This run uses the ASAP7 PDK with modified .lib files. The gates' delay, capacitance and power values were changed, so the results differ from those of the original ASAP7. The other PDK files (.lef, .gds, wire RC) are unchanged.

===== src/rtl/fpdiv_seq.sv =====
// Control sequencer for the Goldschmidt divide datapath: walks the multiplier
// operand selects and register load enables through init, ITERS refinements and remainder.
module fpdiv_seq #(
  parameter int ITERS = 3
) (
  input  logic       clock,
  input  logic       reset,
  input  logic       start,
  input  logic       dz,
  input  logic       abort,
  output logic [1:0] sel_muxa,
  output logic [1:0] sel_muxb,
  output logic       enA,
  output logic       enB,
  output logic       enC,
  output logic       enR,
  output logic       busy,
  output logic       done,
  output logic       dz_flag
);

  typedef enum logic [2:0] {
    IDLE   = 3'd0,
    INIT_D = 3'd1,
    INIT_X = 3'd2,
    ITER_Q = 3'd3,
    ITER_D = 3'd4,
    REM    = 3'd5,
    DONE   = 3'd6
  } state_t;

  localparam logic [2:0] CNT_LAST = 3'(ITERS - 1);

  state_t     state, state_nxt;
  logic [2:0] cnt, cnt_nxt;
  logic       dz_q, dz_nxt;

  always_ff @(posedge clock or posedge reset) begin
    if (reset) begin
      state <= IDLE;
      cnt   <= 3'd0;
      dz_q  <= 1'b0;
    end else begin
      state <= state_nxt;
      cnt   <= cnt_nxt;
      dz_q  <= dz_nxt;
    end
  end

  always_comb begin
    state_nxt = state;
    cnt_nxt   = cnt;
    dz_nxt    = dz_q;
    case (state)
      IDLE: begin
        if (start) begin
          if (dz) begin
            state_nxt = DONE;
            dz_nxt    = 1'b1;
          end else begin
            state_nxt = INIT_D;
          end
        end
      end
      INIT_D: state_nxt = INIT_X;
      INIT_X: begin
        cnt_nxt   = 3'd0;
        state_nxt = ITER_Q;
      end
      ITER_Q: state_nxt = ITER_D;
      ITER_D: begin
        cnt_nxt   = cnt + 3'd1;
        state_nxt = (cnt == CNT_LAST) ? REM : ITER_Q;
      end
      REM: state_nxt = DONE;
      DONE: begin
        state_nxt = IDLE;
        dz_nxt    = 1'b0;
      end
      default: state_nxt = IDLE;
    endcase
    // Cancel wins over every transition once a divide is in flight.
    if (abort && (state != IDLE)) begin
      state_nxt = IDLE;
      dz_nxt    = 1'b0;
    end
  end

  always_comb begin
    sel_muxa = 2'b00;
    sel_muxb = 2'b00;
    enA      = 1'b0;
    enB      = 1'b0;
    enC      = 1'b0;
    enR      = 1'b0;
    busy     = (state != IDLE);
    done     = (state == DONE);
    dz_flag  = dz_q;
    case (state)
      INIT_D: begin
        sel_muxa = 2'b10;
        sel_muxb = 2'b00;
        enA      = 1'b1;
        enC      = 1'b1;
      end
      INIT_X: begin
        sel_muxa = 2'b10;
        sel_muxb = 2'b01;
        enB      = 1'b1;
      end
      ITER_Q: begin
        sel_muxa = 2'b00;
        sel_muxb = 2'b10;
        enB      = 1'b1;
      end
      ITER_D: begin
        sel_muxa = 2'b00;
        sel_muxb = 2'b11;
        enA      = 1'b1;
        enC      = 1'b1;
      end
      REM: begin
        sel_muxa = 2'b01;
        sel_muxb = 2'b10;
        enR      = 1'b1;
      end
      default: ;
    endcase
  end

endmodule


===== config.mk =====
export PLATFORM = asap7
export DESIGN_NAME = fpdiv_seq
export DESIGN_NICKNAME = d
export VERILOG_FILES = /design/src/rtl/fpdiv_seq.sv
export SDC_FILE = /design/constraint.sdc
export NUM_CORES = 1
export LEC_CHECK = 0
export BUFFER_PORTS_ARGS = -buffer_cell BUFx2_ASAP7_75t_R
export CAP_MARGIN = 20
export CORE_ASPECT_RATIO = 0.75
export CORE_UTILIZATION = 25
export CORNER = TC
export CTS_CLUSTER_SIZE = 16
export DETAILED_ROUTE_END_ITERATION = 16
export SYNTH_ARGS = -nofsm -noshare
export SYNTH_HDL_FRONTEND = slang
export SYNTH_SLANG_ARGS = --single-unit
export TC_NLDM_LIB_FILES = /design/modified/asap7sc7p5t_AO_RVT_TT_nldm_211120.lib /design/modified/asap7sc7p5t_INVBUF_RVT_TT_nldm_220122.lib /design/modified/asap7sc7p5t_OA_RVT_TT_nldm_211120.lib /design/modified/asap7sc7p5t_SIMPLE_RVT_TT_nldm_211120.lib /design/modified/asap7sc7p5t_SEQ_RVT_TT_nldm_220123.lib

===== constraint.sdc =====
# times in ps, capacitances in fF
create_clock -name clock -period 320 [get_ports clock]
set_clock_uncertainty 10 [all_clocks]
set_input_delay 64 -clock clock [delete_from_list [all_inputs] [get_ports clock]]
set_output_delay 64 -clock clock [all_outputs]
set_load 0.5 [all_outputs]

===== asap7_excerpts/config.mk =====
# Some lines of asap7/config.mk
# The design's config.mk overrides what is set with ?=.
export DONT_USE_CELLS          = *x1p*_ASAP7* *xp*_ASAP7*
export DONT_USE_CELLS          += SDF* ICG*
export PLACE_DENSITY ?= 0.60
export MIN_ROUTING_LAYER       ?= M2
export MIN_CLK_ROUTING_LAYER   ?= M4
export MAX_ROUTING_LAYER       ?= M7

===== asap7_excerpts/tech.lef =====
# Some lines of asap7/lef/asap7_tech_1x_201209.lef
LAYER M2
  TYPE ROUTING ;
  DIRECTION HORIZONTAL ;
  WIDTH 0.018 ;
  PITCH 0.045 0.036 ;
END M2
LAYER M3
  TYPE ROUTING ;
  DIRECTION VERTICAL ;
  PITCH 0.036 ;
  WIDTH 0.018 ;
END M3
LAYER M4
  TYPE ROUTING ;
  DIRECTION HORIZONTAL ;
  PITCH 0.048 ;
  WIDTH 0.024 ;
END M4
LAYER M5
  TYPE ROUTING ;
  DIRECTION VERTICAL ;
  PITCH 0.048 ;
  WIDTH 0.024 ;
END M5
LAYER M6
  TYPE ROUTING ;
  DIRECTION HORIZONTAL ;
  PITCH 0.064 ;
  WIDTH 0.032 ;
END M6
LAYER M7
  TYPE ROUTING ;
  DIRECTION VERTICAL ;
  PITCH 0.064 ;
  WIDTH 0.032 ;
  TYPE ROUTING ;
  DIRECTION VERTICAL ;
END M7
# Some lines of asap7/lef/asap7sc7p5t_28_R_1x_220121a.lef
SITE asap7sc7p5t
  CLASS CORE ;
  SIZE 0.054 BY 0.270 ;
END asap7sc7p5t

===== asap7_excerpts/setRC.tcl =====
# Some lines of asap7/setRC.tcl
# kohm/um and fF/um, for estimates until the routed wires are extracted.
set_layer_rc -layer M2 -resistance 4.62311E-02 -capacitance 1.84542E-01
set_layer_rc -layer M3 -resistance 3.63251E-02 -capacitance 1.53955E-01
set_layer_rc -layer M4 -resistance 2.03083E-02 -capacitance 1.89434E-01
set_layer_rc -layer M5 -resistance 1.93005E-02 -capacitance 1.71593E-01
set_layer_rc -layer M6 -resistance 1.18619E-02 -capacitance 1.76146E-01
set_layer_rc -layer M7 -resistance 1.25311E-02 -capacitance 1.47030E-01
set_wire_rc -signal -resistance 3.23151E-02 -capacitance 1.73323E-01
set_wire_rc -clock -resistance 5.13971E-02 -capacitance 1.44549E-01

===== asap7_excerpts/modified/cells.lib =====
/* modified .lib (not the original values) */
/* An excerpt, not the whole library; the values are the modified ones that the flow read. It holds,
   for a selection of cell families, the type with the most instances after synthesis of the first
   run. Some cells of the worst setup path after synthesis of the first run are included. Some of
   that path's arcs have their delay table, with only the index points near the path's slews and
   loads. Further tables are examples, with their first few index points only. Units and nominal
   conditions, the same in each file, are given once. Other cells, attributes and tables are
   omitted. */
/* /design/modified/asap7sc7p5t_AO_RVT_TT_nldm_211120.lib (modified) */
library (asap7sc7p5t_AO_RVT_TT_nldm_211120) {
  delay_model : table_lookup;
  capacitive_load_unit (1,ff);
  leakage_power_unit : "1pW";
  time_unit : "1ps";
  voltage_unit : "1V";
  nom_voltage : 0.7;
  lu_table_template (delay_template_7x7_x1) {
    variable_1 : input_net_transition;
    variable_2 : total_output_net_capacitance;
  }
  power_lut_template (power_template_7x7_x1) {
    variable_1 : input_transition_time;
    variable_2 : total_output_net_capacitance;
  }
  cell (AO21x1_ASAP7_75t_R) {
    area : 0.08748;
    leakage_power () {
      value : 72.7998;
    }
    pin (Y) {
      direction : output;
      function : "(A1 * A2) + (B)";
      internal_power () {
        related_pin : "B";
        when : "(!A1 * !A2)";
        rise_power (power_template_7x7_x1) {
          index_1 ("5, 10, 20");
          index_2 ("0.72, 1.44");
          values ( \
            "0.0768147, 0.0798958", \
            "0.0736531, 0.0765601", \
            "0.0705554, 0.0730054" \
          );
        }
      }
    }
    pin (A1) {
      direction : input;
      capacitance : 0.606067;
    }
    pin (A2) {
      direction : input;
      capacitance : 0.621322;
    }
    pin (B) {
      direction : input;
      capacitance : 0.622103;
    }
  }
  cell (AOI21x1_ASAP7_75t_R) {
    area : 0.11664;
    pin (Y) {
      direction : output;
      function : "(!A1 * !B) + (!A2 * !B)";
      timing () {
        related_pin : "A1";
        timing_sense : negative_unate;
        timing_type : combinational;
        cell_fall (delay_template_7x7_x1) {
          index_1 ("40, 80");
          index_2 ("0.72, 1.44");
          values ( \
            "24.6814, 30.0423", \
            "31.9088, 39.1321" \
          );
        }
      }
    }
    pin (A1) {
      direction : input;
      capacitance : 1.21265;
    }
    pin (A2) {
      direction : input;
      capacitance : 1.04999;
    }
    pin (B) {
      direction : input;
      capacitance : 1.23646;
    }
  }
}
/* /design/modified/asap7sc7p5t_INVBUF_RVT_TT_nldm_220122.lib (modified) */
library (asap7sc7p5t_INVBUF_RVT_TT_nldm_211120) {
  lu_table_template (delay_template_7x7_x1) {
    variable_1 : input_net_transition;
    variable_2 : total_output_net_capacitance;
  }
  cell (BUFx2_ASAP7_75t_R) {
    area : 0.0729;
    pin (Y) {
      direction : output;
      function : "A";
      timing () {
        related_pin : "A";
        timing_sense : positive_unate;
        timing_type : combinational;
        cell_fall (delay_template_7x7_x1) {
          index_1 ("20, 40, 80");
          index_2 ("1.44, 2.88, 5.76");
          values ( \
            "25.5027, 28.6964, 34.2566", \
            "32.3903, 35.7611, 41.4151", \
            "41.8911, 45.5228, 51.4679" \
          );
        }
      }
    }
    pin (A) {
      direction : input;
      capacitance : 0.539622;
    }
  }
  cell (BUFx3_ASAP7_75t_R) {
    area : 0.08748;
    leakage_power () {
      value : 169.848;
    }
    pin (Y) {
      direction : output;
      function : "A";
    }
    pin (A) {
      direction : input;
      capacitance : 0.635886;
    }
  }
  cell (INVx1_ASAP7_75t_R) {
    area : 0.04374;
    leakage_power () {
      value : 41.9502;
    }
    pin (Y) {
      direction : output;
      function : "!A";
    }
    pin (A) {
      direction : input;
      capacitance : 0.681921;
    }
  }
  cell (INVx3_ASAP7_75t_R) {
    area : 0.0729;
    pin (Y) {
      direction : output;
      function : "!A";
      timing () {
        related_pin : "A";
        timing_sense : negative_unate;
        timing_type : combinational;
        cell_fall (delay_template_7x7_x1) {
          index_1 ("40, 80");
          index_2 ("2.88, 5.76, 11.52");
          values ( \
            "25.8493, 35.5824, 50.122", \
            "34.0421, 47.581, 67.6847" \
          );
        }
      }
    }
    pin (A) {
      direction : input;
      capacitance : 1.94355;
    }
  }
}
/* /design/modified/asap7sc7p5t_OA_RVT_TT_nldm_211120.lib (modified) */
library (asap7sc7p5t_OA_RVT_TT_nldm_211120) {
  lu_table_template (delay_template_7x7_x1) {
    variable_1 : input_net_transition;
    variable_2 : total_output_net_capacitance;
  }
  power_lut_template (power_template_7x7_x1) {
    variable_1 : input_transition_time;
    variable_2 : total_output_net_capacitance;
  }
  cell (OA21x2_ASAP7_75t_R) {
    area : 0.10206;
    leakage_power () {
      value : 174.266;
    }
    pin (Y) {
      direction : output;
      function : "(A1 * B) + (A2 * B)";
      timing () {
        related_pin : "A1";
        timing_sense : positive_unate;
        timing_type : combinational;
        cell_rise (delay_template_7x7_x1) {
          index_1 ("5, 10, 20");
          index_2 ("1.44, 2.88");
          values ( \
            "26.0833, 30.6437", \
            "27.964, 32.5214", \
            "32.0575, 36.5457" \
          );
        }
      }
      internal_power () {
        related_pin : "B";
        when : "(!A1 * A2)";
        rise_power (power_template_7x7_x1) {
          index_1 ("5, 10");
          index_2 ("1.44, 2.88");
          values ( \
            "0.139022, 0.14574", \
            "0.136058, 0.142574" \
          );
        }
      }
    }
    pin (A1) {
      direction : input;
      capacitance : 0.587965;
    }
    pin (A2) {
      direction : input;
      capacitance : 0.619984;
    }
    pin (B) {
      direction : input;
      capacitance : 0.607013;
    }
  }
}
/* /design/modified/asap7sc7p5t_SIMPLE_RVT_TT_nldm_211120.lib (modified) */
library (asap7sc7p5t_SIMPLE_RVT_TT_nldm_211120) {
  lu_table_template (delay_template_7x7_x1) {
    variable_1 : input_net_transition;
    variable_2 : total_output_net_capacitance;
  }
  cell (AND4x1_ASAP7_75t_R) {
    area : 0.10206;
    leakage_power () {
      value : 70.9384;
    }
    pin (Y) {
      direction : output;
      function : "(A * B * C * D)";
      timing () {
        related_pin : "A";
        timing_sense : positive_unate;
        timing_type : combinational;
        cell_rise (delay_template_7x7_x1) {
          index_1 ("5, 10, 20");
          index_2 ("0.72, 1.44, 2.88");
          values ( \
            "38.3035, 44.303, 54.4555", \
            "39.9452, 45.996, 56.0737", \
            "43.7458, 49.7389, 59.8569" \
          );
        }
      }
    }
    pin (A) {
      direction : input;
      capacitance : 0.725436;
    }
    pin (B) {
      direction : input;
      capacitance : 0.674076;
    }
    pin (C) {
      direction : input;
      capacitance : 0.670151;
    }
    pin (D) {
      direction : input;
      capacitance : 0.69269;
    }
  }
  cell (NAND2x1_ASAP7_75t_R) {
    area : 0.08748;
    leakage_power () {
      value : 93.9726;
    }
    pin (Y) {
      direction : output;
      function : "(!A) + (!B)";
      timing () {
        related_pin : "A";
        timing_sense : negative_unate;
        timing_type : combinational;
        cell_rise (delay_template_7x7_x1) {
          index_1 ("40, 80");
          index_2 ("1.44, 2.88, 5.76");
          values ( \
            "38.2337, 48.5393, 66.0196", \
            "52.6197, 66.3677, 88.1038" \
          );
        }
      }
    }
    pin (A) {
      direction : input;
      capacitance : 1.19812;
    }
    pin (B) {
      direction : input;
      capacitance : 1.1983;
    }
  }
  cell (NOR2x1_ASAP7_75t_R) {
    area : 0.08748;
    leakage_power () {
      value : 45.1345;
    }
    pin (Y) {
      direction : output;
      function : "(!A * !B)";
      timing () {
        related_pin : "A";
        timing_sense : negative_unate;
        timing_type : combinational;
        cell_rise (delay_template_7x7_x1) {
          index_1 ("5, 10");
          index_2 ("0.72, 1.44, 2.88");
          values ( \
            "12.5348, 16.324, 23.7889", \
            "14.5655, 18.3847, 25.8884" \
          );
        }
      }
    }
    pin (A) {
      direction : input;
      capacitance : 1.00136;
    }
    pin (B) {
      direction : input;
      capacitance : 1.01718;
    }
  }
  cell (OR2x2_ASAP7_75t_R) {
    area : 0.08748;
    leakage_power () {
      value : 75.093;
    }
    pin (Y) {
      direction : output;
      function : "(A) + (B)";
      timing () {
        related_pin : "A";
        timing_sense : positive_unate;
        timing_type : combinational;
        cell_rise (delay_template_7x7_x1) {
          index_1 ("5, 10, 20");
          index_2 ("1.44, 2.88");
          values ( \
            "17.9425, 21.2142", \
            "19.6533, 22.9404", \
            "22.9188, 26.1636" \
          );
        }
      }
    }
    pin (A) {
      direction : input;
      capacitance : 0.643531;
    }
    pin (B) {
      direction : input;
      capacitance : 0.66137;
    }
  }
  cell (TIEHIx1_ASAP7_75t_R) {
    area : 0.04374;
    leakage_power () {
      value : 0.648856;
    }
    pin (H) {
      direction : output;
      function : "1";
    }
  }
  cell (XOR2x2_ASAP7_75t_R) {
    area : 0.16038;
    leakage_power () {
      value : 229.723;
    }
    pin (Y) {
      direction : output;
      function : "(A * !B) + (!A * B)";
      timing () {
        related_pin : "A";
        timing_sense : positive_unate;
        timing_type : combinational;
        when : "!B";
        cell_rise (delay_template_7x7_x1) {
          index_1 ("5, 10");
          index_2 ("1.44, 2.88, 5.76");
          values ( \
            "36.5078, 42.6993, 53.3106", \
            "38.4196, 44.6069, 55.218" \
          );
        }
      }
    }
    pin (A) {
      direction : input;
      capacitance : 0.985296;
    }
    pin (B) {
      direction : input;
      capacitance : 1.04007;
    }
  }
}
/* /design/modified/asap7sc7p5t_SEQ_RVT_TT_nldm_220123.lib (modified) */
library (asap7sc7p5t_SEQ_RVT_TT_nldm_220123) {
  lu_table_template (delay_template_7x7) {
    variable_1 : input_net_transition;
    variable_2 : total_output_net_capacitance;
  }
  power_lut_template (passive_power_template_7x1) {
    variable_1 : input_transition_time;
  }
  cell (DFFASRHQNx1_ASAP7_75t_R) {
    area : 0.37908;
    leakage_power () {
      value : 167.362;
    }
    pin (QN) {
      direction : output;
      function : "IQN";
      timing () {
        related_pin : "CLK";
        timing_sense : non_unate;
        timing_type : rising_edge;
        cell_rise (delay_template_7x7) {
          index_1 ("5, 10");
          index_2 ("5.76, 11.52");
          values ( \
            "95.7215, 125.098", \
            "97.8145, 127.192" \
          );
        }
      }
    }
    pin (CLK) {
      direction : input;
      capacitance : 0.449012;
      internal_power () {
        when : "(!D * !RESETN * !SETN * !QN)";
        rise_power (passive_power_template_7x1) {
          index_1 ("5, 10, 20");
          values ( \
            "0.315077, 0.311647, 0.305889" \
          );
        }
      }
    }
    pin (D) {
      direction : input;
      capacitance : 0.544829;
    }
    pin (RESETN) {
      direction : input;
      capacitance : 0.717596;
    }
    pin (SETN) {
      direction : input;
      capacitance : 1.04707;
    }
    ff (IQN,IQNN) {
      clear : "!SETN";
      clocked_on : "CLK";
      next_state : "!D";
      preset : "!RESETN";
    }
  }
}

# results with the modified .lib
; ---- The excerpt's cells in the synthesized netlist of the first run
[synth_cells_by_type]
columns = lib_cell, n, total_area_um2
row1 = AO21x1, 10, 0.875
row2 = DFFASRHQNx1, 7, 2.654
row3 = OA21x2, 6, 0.612
row4 = INVx1, 5, 0.219
row5 = AOI21x1, 3, 0.350
row6 = AND4x1, 3, 0.306
row7 = NAND2x1, 3, 0.262
row8 = BUFx3, 2, 0.175
row9 = NOR2x1, 2, 0.175
row10 = BUFx2, 2, 0.146
row11 = XOR2x2, 1, 0.160
row12 = OR2x2, 1, 0.087
row13 = INVx3, 1, 0.073
row14 = TIEHIx1, 1, 0.044
row15 = other types (12), 17, 2.041
row16 = total, 64, 8.179

; ---- Slew, load and delay along the worst setup path after synthesis of the first run
; Ideal clock, no wire load.
[synth_path_start]
kind = register to output
launch_clock_arrival_ps = 0.0
[synth_path_arcs]
columns = lib_cell, arc, edges, input_slew_ps, load_cap_fF, cell_delay_ps, t_out_ps
row1 = DFFASRHQNx1, CLK -> QN, rise -> rise, 0.0, 5.77, 93.7, 93.7
row2 = INVx3, A -> Y, rise -> fall, 76.6, 6.39, 48.7, 142.4
row3 = NAND2x1, A -> Y, fall -> rise, 55.3, 1.82, 46.8, 189.2
row4 = AOI21x1, A1 -> Y, rise -> fall, 50.1, 1.04, 29.1, 218.2
row5 = BUFx2, A -> Y, fall -> fall, 32.5, 0.50, 27.7, 245.9
[synth_path_end]
arrival_time_ps = 245.9
required_ps = 246.0
setup_slack_ps = 0.1

# results with the modified .lib
==> results of run 1 <==
## layout by cell type (no fill, tap or decap)
| cell type | instances |
|---|---|
| BUFx3_ASAP7_75t_R | 16 |
| BUFx2_ASAP7_75t_R | 15 |
| AO21x1_ASAP7_75t_R | 10 |
| DFFASRHQNx1_ASAP7_75t_R | 7 |
| TIEHIx1_ASAP7_75t_R | 7 |
| OA21x2_ASAP7_75t_R | 6 |
| BUFx6f_ASAP7_75t_R | 6 |
| INVx1_ASAP7_75t_R | 5 |
| AOI21x1_ASAP7_75t_R | 3 |
| AND2x2_ASAP7_75t_R | 3 |
| AND4x1_ASAP7_75t_R | 3 |
| AND2x4_ASAP7_75t_R | 2 |
| NAND2x2_ASAP7_75t_R | 2 |
| OA211x2_ASAP7_75t_R | 2 |
| NAND2x1_ASAP7_75t_R | 2 |
| NOR2x1_ASAP7_75t_R | 2 |
| AND3x1_ASAP7_75t_R | 2 |
| OR3x1_ASAP7_75t_R | 1 |
| INVx8_ASAP7_75t_R | 1 |
| INVx2_ASAP7_75t_R | 1 |
| INVx3_ASAP7_75t_R | 1 |
| NAND3x2_ASAP7_75t_R | 1 |
| OR2x2_ASAP7_75t_R | 1 |
| AO32x1_ASAP7_75t_R | 1 |
| AO221x1_ASAP7_75t_R | 1 |
| XOR2x2_ASAP7_75t_R | 1 |
## flip-flops by register name, indices dropped and copies added, names as in the netlist
| register | cells |
|---|---|
| cnt | 3 |
| dz_flag | 1 |
| state | 3 |
## per-layer routing
metal | vias to the layer above | routed length (um) | track usage (%)
M1 | 284 | - | -
M2 | 412 | 83 | 9.07
M3 | 31 | 87 | 7.72
M4 | 9 | 12 | 1.69
M5 | 0 | 9 | 2.26
M6 | 0 | 0 | 0
M7 | - | 0 | 0
## critical path, delay by kind of cell, from the launching register on
family / cells / cell delay (ps)
AOI/OAI and AO/OA: 1 / 27
DFF: 1 / 87
and+or+nand+nor: 1 / 23
buffers and inverters: 3 / 85
## layout make-up
class	count	area, um2
Tie cell	7	0.306
Timing Repair Buffer	33	3.08
Clock buffer	4	0.292
Sequential cell	7	2.65
Fill cell	157	19.2
Tap cell	36	1.05
Multi-Input combinational cell	43	4.64
Inverter	8	0.496
## worst max path at each step
stage	slack, ps	from	endpoint
after CTS	-15	state[0]$_DFFE_PP0P_	sel_muxa[1]
after global routing	-23	state[0]$_DFFE_PP0P_	enA
after detailed placement	15	state[0]$_DFFE_PP0P_	enA
final	-16	state[2]$_DFFE_PP0P_	enA
after floorplan	0.09	state[2]$_DFFE_PP0P_	enC
after global placement	17	cnt[0]$_DFFE_PP0P_	cnt[1]$_DFFE_PP0P_
## power by group
part | switching (mW) | internal (mW) | total (mW)
clock | 0.00983 | 0.00991 | 0.0197
sequential | 0.00943 | 0.0441 | 0.0536
combinational | 0.0922 | 0.101 | 0.193
## per-stage QoR
stage | cells | cell area (um2) | util, %
after floorplan | 70 | 8.44 | -
after global placement | 120 | 10.5 | 33.1
after detailed placement | 120 | 10.5 | 33.1
after CTS | 137 | 12.3 | 38.7
after global routing | 138 | 12.5 | 39.4
final | 138 | 12.5 | 39.4
## logic make-up after synthesis
group	count (synthesis)	share of synthesized area (%)
buffers and inverters	13	11.1
and+or+nand+nor	19	25.5
other	1	0.535
DFF	7	32.4
AOI/OAI and AO/OA	23	28.5
xor gates and xnor gates	1	1.96
## synthesized netlist by cell type (2+ instances only)
library cell / instances
BUFx3_ASAP7_75t_R: 2
AO21x1_ASAP7_75t_R: 10
NAND2x1_ASAP7_75t_R: 3
AND4x1_ASAP7_75t_R: 3
DFFASRHQNx1_ASAP7_75t_R: 7
OA21x2_ASAP7_75t_R: 6
AND3x1_ASAP7_75t_R: 2
OA211x2_ASAP7_75t_R: 2
NOR2x1_ASAP7_75t_R: 2
AOI21x1_ASAP7_75t_R: 3
AND2x4_ASAP7_75t_R: 2
INVx1_ASAP7_75t_R: 5
AND2x2_ASAP7_75t_R: 3
BUFx2_ASAP7_75t_R: 2
## timing repair
item,CTS,global route
hold buffers,0,0
resized for setup,12,4
pin swaps,3,2
setup endpoints to repair,9,9
setup buffers,13,2
==> summary.txt, run 1 <==
Timing
  – Worst slew margin relative to its limit: 63.8%
  – Maximum clock frequency: 2.97 GHz
  – RSZ-0062 raised after global routing: true
  – Least-Margin Pin Slew: 116 ps
  – Least setup slack across all paths after layout: -16.4 ps
  – Number of max-slew violations in the final report: 0
  – Number of setup violations in the final report: 8
  – Final Hold Fails: 0
  – Final Critical Period: 336 ps
  – Final worst-path cycle share: 105%
  – Sum Neg Setup Slack: -87.4 ps
  – Smallest hold slack: 35.5 ps

Critical path
  – Logic depth of the worst register-to-register path: 7
  – Cell-by-cell listing of the critical path: INVx3 -> BUFx3 -> NAND2x2 -> AOI21x1 -> BUFx2
  – Startpoint of the worst-slack reg-to-reg timing path: state[2]$_DFFE_PP0P_
  – Element type at the critical path start: flip-flop
  – Worst flop-to-flop path endpoint: cnt[1]$_DFFE_PP0P_
  – Path type of the worst setup path: flip-flop to output port
  – Worst setup slack for register-to-register paths: 7 ps
  – Largest driver fanout on the critical path: 3
  – Data required time of the critical path: 246 ps
  – Data arrival time of the worst path: 262 ps
  – Max stage delay on crit path: 87 ps
  – Sort of element at the end of the critical path: output port
  – Library cell contributing the largest single delay on the critical path: DFFASRHQNx1_ASAP7_75t_R

Run status
  – Violated checks: negative setup slack
  – Result of the run: finished with violations

Detailed routing
  – Remaining DRCs: 0
  – Number of detailed-routing iterations run before antenna repair: 3
  – Sum of routed wire length over all layers: 193 um
  – Average wire per standard cell: 1.40 um
  – Vias post-DR: 736
  – Vias per Instance: 5.33
  – Antenna Violating Nets Remaining: 0
  – Number of DRC violations after detailed-routing iteration 0: 23

GRT
  – All-layer global routing usage: 4.20%
  – GRT Residual Overflow: 0
  – Number of global-route vias before repair: 712
  – Global-route wire length before repair: 319 um
  – Pin count of the biggest net entering global routing: 10

Placement
  – Placement Setup Slack: 14.8 ps
  – Count of input and output buffers: 15
  – Weighted congestion at the end of routability-driven global placement: 0.482
  – Detailed placement HPWL: 131 um

Pwr
  – Areal power density over the cells: 21300 mW/mm2
  – Post-route total power: 0.266 mW
  – Max IR drop VDD: 2.89 mV
  – Static leakage: 8.42 nW

Synth
  – Share of Yosys cell area claimed by the top area cell type: 32.4%
  – Post-synthesis instance total: 64
  – Post-Syn Area per Cell: 0.128 um2
  – Mapped Area: 8.18 um2
  – Number of storage elements in the synthesis netlist: 7
  – Largest area contributor in the synthesized netlist: DFFASRHQNx1_ASAP7_75t_R
  – Cell variety after synth: 26
  – Most common flop cell mapped by yosys: DFFASRHQNx1_ASAP7_75t_R
  – Async set-or-reset flop fraction in the synthesized netlist: 100%
  – Cell types with the largest area share after synthesis: DFFASRHQNx1_ASAP7_75t_R, AO21x1_ASAP7_75t_R, OA21x2_ASAP7_75t_R, AOI21x1_ASAP7_75t_R, AND4x1_ASAP7_75t_R
  – Yosys warnings: 1
  – Sequential cell area fraction in the yosys report: 32.4%

Clock network
  – Clock buffers created by TritonCTS: 3
  – Deepest level of the CTS H-tree: 1
  – Clock latency at the later pin of the worst-skew pair: 41 ps
  – Number of sinks on the clock net: 7
  – TritonCTS clock tree: done
  – Clock transition at path regs: 17 ps
  – Clock root cell: BUFx2_ASAP7_75t_R
  – Number of buffers between clock root and the deepest sink: 2

Layout
  – Post-layout net count: 108
  – Diodes inserted: 0
  – Layout overhead on the synthesized area: 52.9%
  – Proportion of layout cells with a drive suffix above 1: 56.9%

Worst hold path
  – Tightest Hold Check Type: input port to async pin

Die
  – Full die area: 59.8 um2
  – Die X-Extent: 8.60 um
  – Initial core utilization: 25.8%
  – Std cell rows: 18
  – IO Pins: 16
  – Area of the core region: 31.8 um2
  – Chip height: 6.95 um

Run
  – Maximum Capacitance Violations: 0
(Power assumes the default switching activity.)
==> run 2: changes to the inputs <==
ABC_AREA = 1   (was default)
CORE_ASPECT_RATIO = default   (was 0.75)
CORE_UTILIZATION = 47   (was 25)
PLACE_DENSITY = 0.75   (was default)
clock period = 275 ps   (was 320 ps; I/O delays follow)
# results with the modified .lib
==> run 2 against run 1 <==
- the run still ends with negative setup slack unresolved
- worst setup slack got worse by 57 ps
- largest power group unchanged
- core utilization up 41 points
- critical endpoint is now sel_muxb[1]
- largest cell class unchanged
- global-route usage up 2.2 points
- combinational power grew 16%
- critical path depth grew 1
==> summary.txt, run 2 <==
Layout
  – Final-layout fill cell count: 85
  – Leading cell type in the layout, fill and taps excluded: BUFx3_ASAP7_75t_R
  – Commonest non-fill, non-tap cells in the layout: BUFx3_ASAP7_75t_R, BUFx2_ASAP7_75t_R, OAI21x1_ASAP7_75t_R
  – Final core area utilization: 80.1%
  – FF+latch area: 2.65 um2
  – Layout overhead on the synthesized area: 62.9%
  – Final Instance Count excl. Fillers: 141
  – Post-layout net count: 117
  – Diodes inserted: 0
  – Multi-input logic area: 4.75 um2
  – Proportion of layout cells with a drive suffix above 1: 56.8%

Detailed routing
  – Number of detailed-routing iterations run before antenna repair: 2
  – Average wire per standard cell: 1.27 um
  – Sum of routed wire length over all layers: 179 um
  – Vias per Instance: 4.96
  – Antenna Violating Nets Remaining: 0
  – Vias post-DR: 700
  – Number of DRC violations after detailed-routing iteration 0: 1
  – Remaining DRCs: 0

Timing
  – Final Hold Fails: 0
  – Final Critical Period: 349 ps
  – Maximum clock frequency: 2.87 GHz
  – Smallest hold slack: 22.3 ps
  – Worst slew margin relative to its limit: 67.8%
  – Least setup slack across all paths after layout: -73.7 ps
  – Number of max-slew violations in the final report: 0
  – Least-Margin Pin Slew: 103 ps
  – Final worst-path cycle share: 127%
  – Number of setup violations in the final report: 17
  – RSZ-0062 raised after global routing: true

Clock network
  – TritonCTS clock tree: done
  – Hold-fix buffers at CTS: 0
  – Number of buffers between clock root and the deepest sink: 2
  – Deepest level of the CTS H-tree: 1
  – Clock buffers created by TritonCTS: 3
  – Clock transition at path regs: 18 ps
  – Number of sinks on the clock net: 7
  – Clock root cell: BUFx2_ASAP7_75t_R
  – Clock latency at the later pin of the worst-skew pair: 41 ps

Critical path
  – Path type of the worst setup path: flip-flop to output port
  – Launch point of the worst path: state[1]$_DFFE_PP0P_
  – Data arrival time of the worst path: 284 ps
  – Largest driver fanout on the critical path: 2
  – Element type at the critical path start: flip-flop
  – Sort of element at the end of the critical path: output port
  – Data required time of the critical path: 210 ps
  – Logic depth of the worst register-to-register path: 8
  – Startpoint of the worst-slack reg-to-reg timing path: state[1]$_DFFE_PP0P_
  – Worst setup slack for register-to-register paths: -34 ps
  – Worst flop-to-flop path endpoint: cnt[2]$_DFFE_PP0P_

GRT
  – Number of global-route vias before repair: 671
  – GRT Residual Overflow: 0
  – All-layer global routing usage: 6.45%
  – Pin count of the biggest net entering global routing: 8
  – Global-route wire length before repair: 287 um

Synth
  – Largest area contributor in the synthesized netlist: DFFASRHQNx1_ASAP7_75t_R
  – Cell variety after synth: 20
  – Post-synthesis instance total: 63
  – Sequential cell area fraction in the yosys report: 32.0%
  – Share of Yosys cell area claimed by the top area cell type: 32.0%
  – Most common flop cell mapped by yosys: DFFASRHQNx1_ASAP7_75t_R
  – Top-count cell post-synth: OAI21x1_ASAP7_75t_R
  – Yosys warnings: 1
  – Cell types with the largest area share after synthesis: DFFASRHQNx1_ASAP7_75t_R, OAI21x1_ASAP7_75t_R, NOR2x1_ASAP7_75t_R, OR3x1_ASAP7_75t_R, BUFx6f_ASAP7_75t_R
  – Number of storage elements in the synthesis netlist: 7
  – Mapped Area: 8.28 um2
  – Async set-or-reset flop fraction in the synthesized netlist: 100%
  – Post-Syn Area per Cell: 0.131 um2
  – Synth top cells by count: OAI21x1_ASAP7_75t_R, DFFASRHQNx1_ASAP7_75t_R, INVx1_ASAP7_75t_R, NOR2x1_ASAP7_75t_R, OR3x1_ASAP7_75t_R

Placement
  – Weighted congestion at the end of routability-driven global placement: 0.490
  – Detailed placement HPWL: 129 um
  – Count of input and output buffers: 15
  – Instance count after placement with tap cells included: 126
  – Placement Setup Slack: -35.1 ps

Pwr
  – Areal power density over the cells: 22600 mW/mm2
  – Max IR drop VDD: 5.92 mV
  – Post-route total power: 0.305 mW
  – Static leakage: 9.83 nW

Run status
  – Result of the run: finished with violations
  – Violated checks: negative setup slack

Run
  – Maximum Capacitance Violations: 0

Die
  – Std cell rows: 15
  – Area of the core region: 16.8 um2
  – Full die area: 38.4 um2
  – Die X-Extent: 6.20 um
  – IO Pins: 16
  – Initial core utilization: 49.2%
  – Chip height: 6.20 um

Worst hold path
  – Tightest Hold Check Type: input port to async pin
-- run 2: cell types whose count changed after synthesis, sizes merged, moves of 3 or more --
cell | previous run | this run
NOR2 | 2 | 10
OA21 | 6 | 0
AO21 | 10 | 0
AND4 | 3 | 0
AND2 | 5 | 1
OR3 | 1 | 7
OAI21 | 0 | 8
-- run 2: timing repair --
action / in CTS / in global routing
setup buffers: 7 / 8
gates cloned: 0 / 0
endpoints found under the setup margin: 17 / 17
gates resized for setup: 23 / 4
pin swaps: 5 / 6
-- run 2: power by group --
| group | total [mW] | internal [mW] | switching [mW] |
|---|---|---|---|
| Combinational | 0.224 | 0.107 | 0.116 |
| Clock | 0.0217 | 0.00979 | 0.0119 |
| Sequential | 0.0592 | 0.0471 | 0.0121 |
-- run 2: routing by layer --
| metal | track usage, % | part of all wire [%] | up-vias | wire [um] |
|---|---|---|---|---|
| M7 | 0 | 0 | - | 0 |
| M6 | 0 | 0 | 0 | 0 |
| M5 | 2.52 | 6.1 | 0 | 11 |
| M4 | 2.93 | 8.9 | 13 | 16 |
| M3 | 13.1 | 52 | 38 | 93 |
| M2 | 13.0 | 32 | 366 | 57 |
| M1 | - | - | 283 | - |
-- run 2: cells by family (layout without fill, tap and decap cells) --
family,after synthesis,after routing,share of synthesized area [%]
AO/OA/AOI/OAI,12,12,17.3
XOR/XNOR,1,1,1.94
AND/OR/NAND/NOR,28,28,35.2
flip-flops,7,7,32.0
other,1,7,0.528
buffers and inverters,14,56,13.0
-- run 2: cell type report --
type	count	share of cell area [%]
multi-input combinational	41	35.2
timing repair buffer	43	29.8
sequential	7	19.7
tap	30	6.49
inverter	9	4.43
tie	7	2.27
clock buffer	3	1.62
clock inverter	1	0.432
-- run 2: worst max path at each step --
| stage | endpoint | cells past startpoint |
|---|---|---|
| 6_report | sel_muxb[1] | 6 |
| 5_1_grt | sel_muxb[1] | 6 |
| 4_1_cts | sel_muxb[1] | 6 |
| 3_5_place_dp | state[0]$_DFFE_PP0P_ | 6 |
| 3_3_place_gp | enC | 4 |
| 2_1_floorplan | enC | 6 |
-- run 2: worst max-delay path, stage by stage (launching register included) --
cell                     delay (ps)
DFFASRHQNx1_ASAP7_75t_R          76
BUFx3_ASAP7_75t_R                32
NAND2x2_ASAP7_75t_R              25
NOR2x2_ASAP7_75t_R               35
BUFx3_ASAP7_75t_R                31
OR3x1_ASAP7_75t_R                26
BUFx3_ASAP7_75t_R                19
-- run 2: per-stage QoR --
stage	setup TNS [ps]	area [um2]
after floorplan	-117	8.54
after global placement	-296	11.5
after detailed placement	-365	11.5
after CTS	-687	13.0
after global routing	-896	13.5
final	-772	13.5
==> run 3: changes to the inputs <==
ABC_AREA = default   (was 1)
CELL_PAD_IN_SITES_DETAIL_PLACEMENT = 1   (was default)
CELL_PAD_IN_SITES_GLOBAL_PLACEMENT = 2   (was default)
CORE_ASPECT_RATIO = 0.75   (was default)
CORE_UTILIZATION = 29   (was 47)
PLACE_DENSITY = default   (was 0.75)
PLACE_DENSITY_LB_ADDON = 0.1   (was default)
# results with the modified .lib
==> run 3 against run 2 <==
- critical endpoint is now enA
- the run still ends with negative setup slack unresolved
- first-iteration DRC count increased to 8.0 times the previous value
- maximum frequency grew 5.9%
- via count is 6.9% higher
- final area down 3.4%
- critical path depth decreased by 1
- largest cell class unchanged
==> summary.txt, run 3 (synthesis results as in run 1) <==
GRT
  – All-layer global routing usage: 5.53%
  – Global-route wire length before repair: 349 um
  – Fraction of M2 tracks used by global routing: 11.8%
  – GRT Residual Overflow: 0
  – Number of global-route vias before repair: 753
  – Global routing's busiest layer: M2
  – GRT M3 Usage: 9.89%
  – Pin count of the biggest net entering global routing: 10
  – Routing usage on M4: 2.93%

Layout
  – Layout overhead on the synthesized area: 59.4%
  – Diodes inserted: 0
  – Post-layout net count: 116
  – Final-layout fill cell count: 204
  – Multi-input logic area: 4.64 um2
  – Fin area: 13.0 um2
  – Leading cell type in the layout, fill and taps excluded: BUFx3_ASAP7_75t_R
  – Commonest non-fill, non-tap cells in the layout: BUFx3_ASAP7_75t_R, BUFx2_ASAP7_75t_R, AO21x1_ASAP7_75t_R, DFFASRHQNx1_ASAP7_75t_R, TIEHIx1_ASAP7_75t_R
  – Proportion of layout cells with a drive suffix above 1: 59.1%
  – FF+latch area: 2.65 um2

Placement
  – Count of input and output buffers: 15
  – Dpl cell area: 11.8 um2
  – Detailed placement HPWL: 162 um
  – Weighted congestion at the end of routability-driven global placement: 0.476

Die
  – Full die area: 53.7 um2
  – Chip height: 6.60 um
  – IO Pins: 16
  – Area of the core region: 26.4 um2
  – Initial core utilization: 31.0%
  – Die X-Extent: 8.13 um
  – Std cell rows: 16

Pwr
  – Max IR drop VDD: 3.08 mV
  – Areal power density over the cells: 25300 mW/mm2
  – Post-route total power: 0.330 mW
  – Static leakage: 9.17 nW

Detailed routing
  – Average wire per standard cell: 1.55 um
  – Remaining DRCs: 0
  – Number of DRC violations after detailed-routing iteration 0: 8
  – Antenna Violating Nets Remaining: 0
  – M2 wire length: 93 um
  – Number of detailed-routing iterations run before antenna repair: 2
  – Vias per Instance: 5.27
  – DR WL M3: 99 um
  – Sum of routed wire length over all layers: 220 um
  – Vias post-DR: 748
  – Routed wl M4: 18 um

Critical path
  – Element type at the critical path start: flip-flop
  – Data arrival time of the worst path: 264 ps
  – Sort of element at the end of the critical path: output port
  – Largest driver fanout on the critical path: 5
  – Path type of the worst setup path: flip-flop to output port
  – Data required time of the critical path: 210 ps

Run status
  – Violated checks: negative setup slack
  – Result of the run: finished with violations

Timing
  – Sum Neg Setup Slack: -567 ps
  – Number of max-slew violations in the final report: 0
  – Number of setup violations in the final report: 16
  – Maximum clock frequency: 3.04 GHz
  – Final Hold Fails: 0
  – Worst slew margin relative to its limit: 64.8%
  – Least-Margin Pin Slew: 113 ps
  – Final Critical Period: 329 ps
  – Final worst-path cycle share: 120%
  – Least setup slack across all paths after layout: -54.1 ps
  – RSZ-0062 raised after global routing: true

Clock network
  – Clock root cell: BUFx2_ASAP7_75t_R
  – Deepest level of the CTS H-tree: 1
  – Clock latency at the later pin of the worst-skew pair: 41 ps
  – Number of sinks on the clock net: 7
  – Number of buffers between clock root and the deepest sink: 2
  – TritonCTS clock tree: done
  – Clock transition at path regs: 17 ps
  – Clock buffers created by TritonCTS: 3

Worst hold path
  – Tightest Hold Check Type: input port to async pin

Run
  – Maximum Capacitance Violations: 0
[run 3: cell count changes in the layout (fill, tap and decap cells not counted), sizes merged, moves of 3 or more]
cell,previous run,this run
AO21,0,10
NOR2,10,2
OAI21,8,0
AND4,0,3
OA21,0,6
OR3,7,1
AND2,1,5
[run 3: routing by layer]
| metal | share of wire, % | vias to the layer above |
|---|---|---|
| M3 | 45 | 29 |
| M4 | 8.2 | 7 |
| M2 | 42 | 412 |
| M1 | - | 300 |
| M6 | 0 | 0 |
| M7 | 0 | - |
| M5 | 4.1 | 0 |
[run 3: area by class of cell]
type,instances,share of cell area (%)
tie cells,7,2.35
well taps,32,7.16
clock buffers,4,2.24
flip-flops and latches,7,20.4
inverters,8,3.36
repair buffers,41,29.0
multi-input cells,43,35.6
[run 3: timing repair]
action / CTS / global route
pin swaps: 4 / 4
hold buffers: 0 / 0
gates resized for setup: 9 / 2
setup buffers: 5 / 4
setup endpoints to repair: 14 / 16
hold endpoints to repair: 0 / 0
[run 3: per-stage QoR]
stage | util (%) | setup WS (ps) | hold WS [ps] | cells
floorplan | - | -27.7 | 44.5 | 70
global placement | 44.9 | -11.2 | 74.9 | 131
detailed placement | 44.9 | -13.1 | 74.7 | 131
CTS | 48.8 | -57.1 | 27.2 | 140
global route | 49.4 | -64.3 | 28.6 | 142
finish | 49.4 | -54.1 | 26.0 | 142
[run 3: report_power, final]
part / internal (mW) / total, mW / switching, mW
logic: 0.134 / 0.246 / 0.112
registers: 0.0513 / 0.0602 / 0.00889
clock network: 0.0115 / 0.0233 / 0.0117
[run 3: critical path: stages, from the launching register on]
cell	delay (ps)
DFFASRHQNx1_ASAP7_75t_R	86
BUFx6f_ASAP7_75t_R	33
BUFx6f_ASAP7_75t_R	23
NAND2x1_ASAP7_75t_R	26
AOI21x1_ASAP7_75t_R	27
BUFx2_ASAP7_75t_R	28
[run 3: worst paths after layout]
path | startpoint | end | slack [ps] | cells past startpoint
max in group asynchronous | reset | state[2]$_DFFE_PP0P_ | 204 | 2
min in group clock | dz | state[0]$_DFFE_PP0P_ | 51 | 3
worst max register to register | state[0]$_DFFE_PP0P_ | state[2]$_DFFE_PP0P_ | -21 | 7
worst min register to register | cnt[2]$_DFFE_PP0P_ | cnt[2]$_DFFE_PP0P_ | 107 | 3
worst min-delay path | reset | state[0]$_DFFE_PP0P_ | 26 | 2
worst max-delay path | state[0]$_DFFE_PP0P_ | enA | -54 | 5
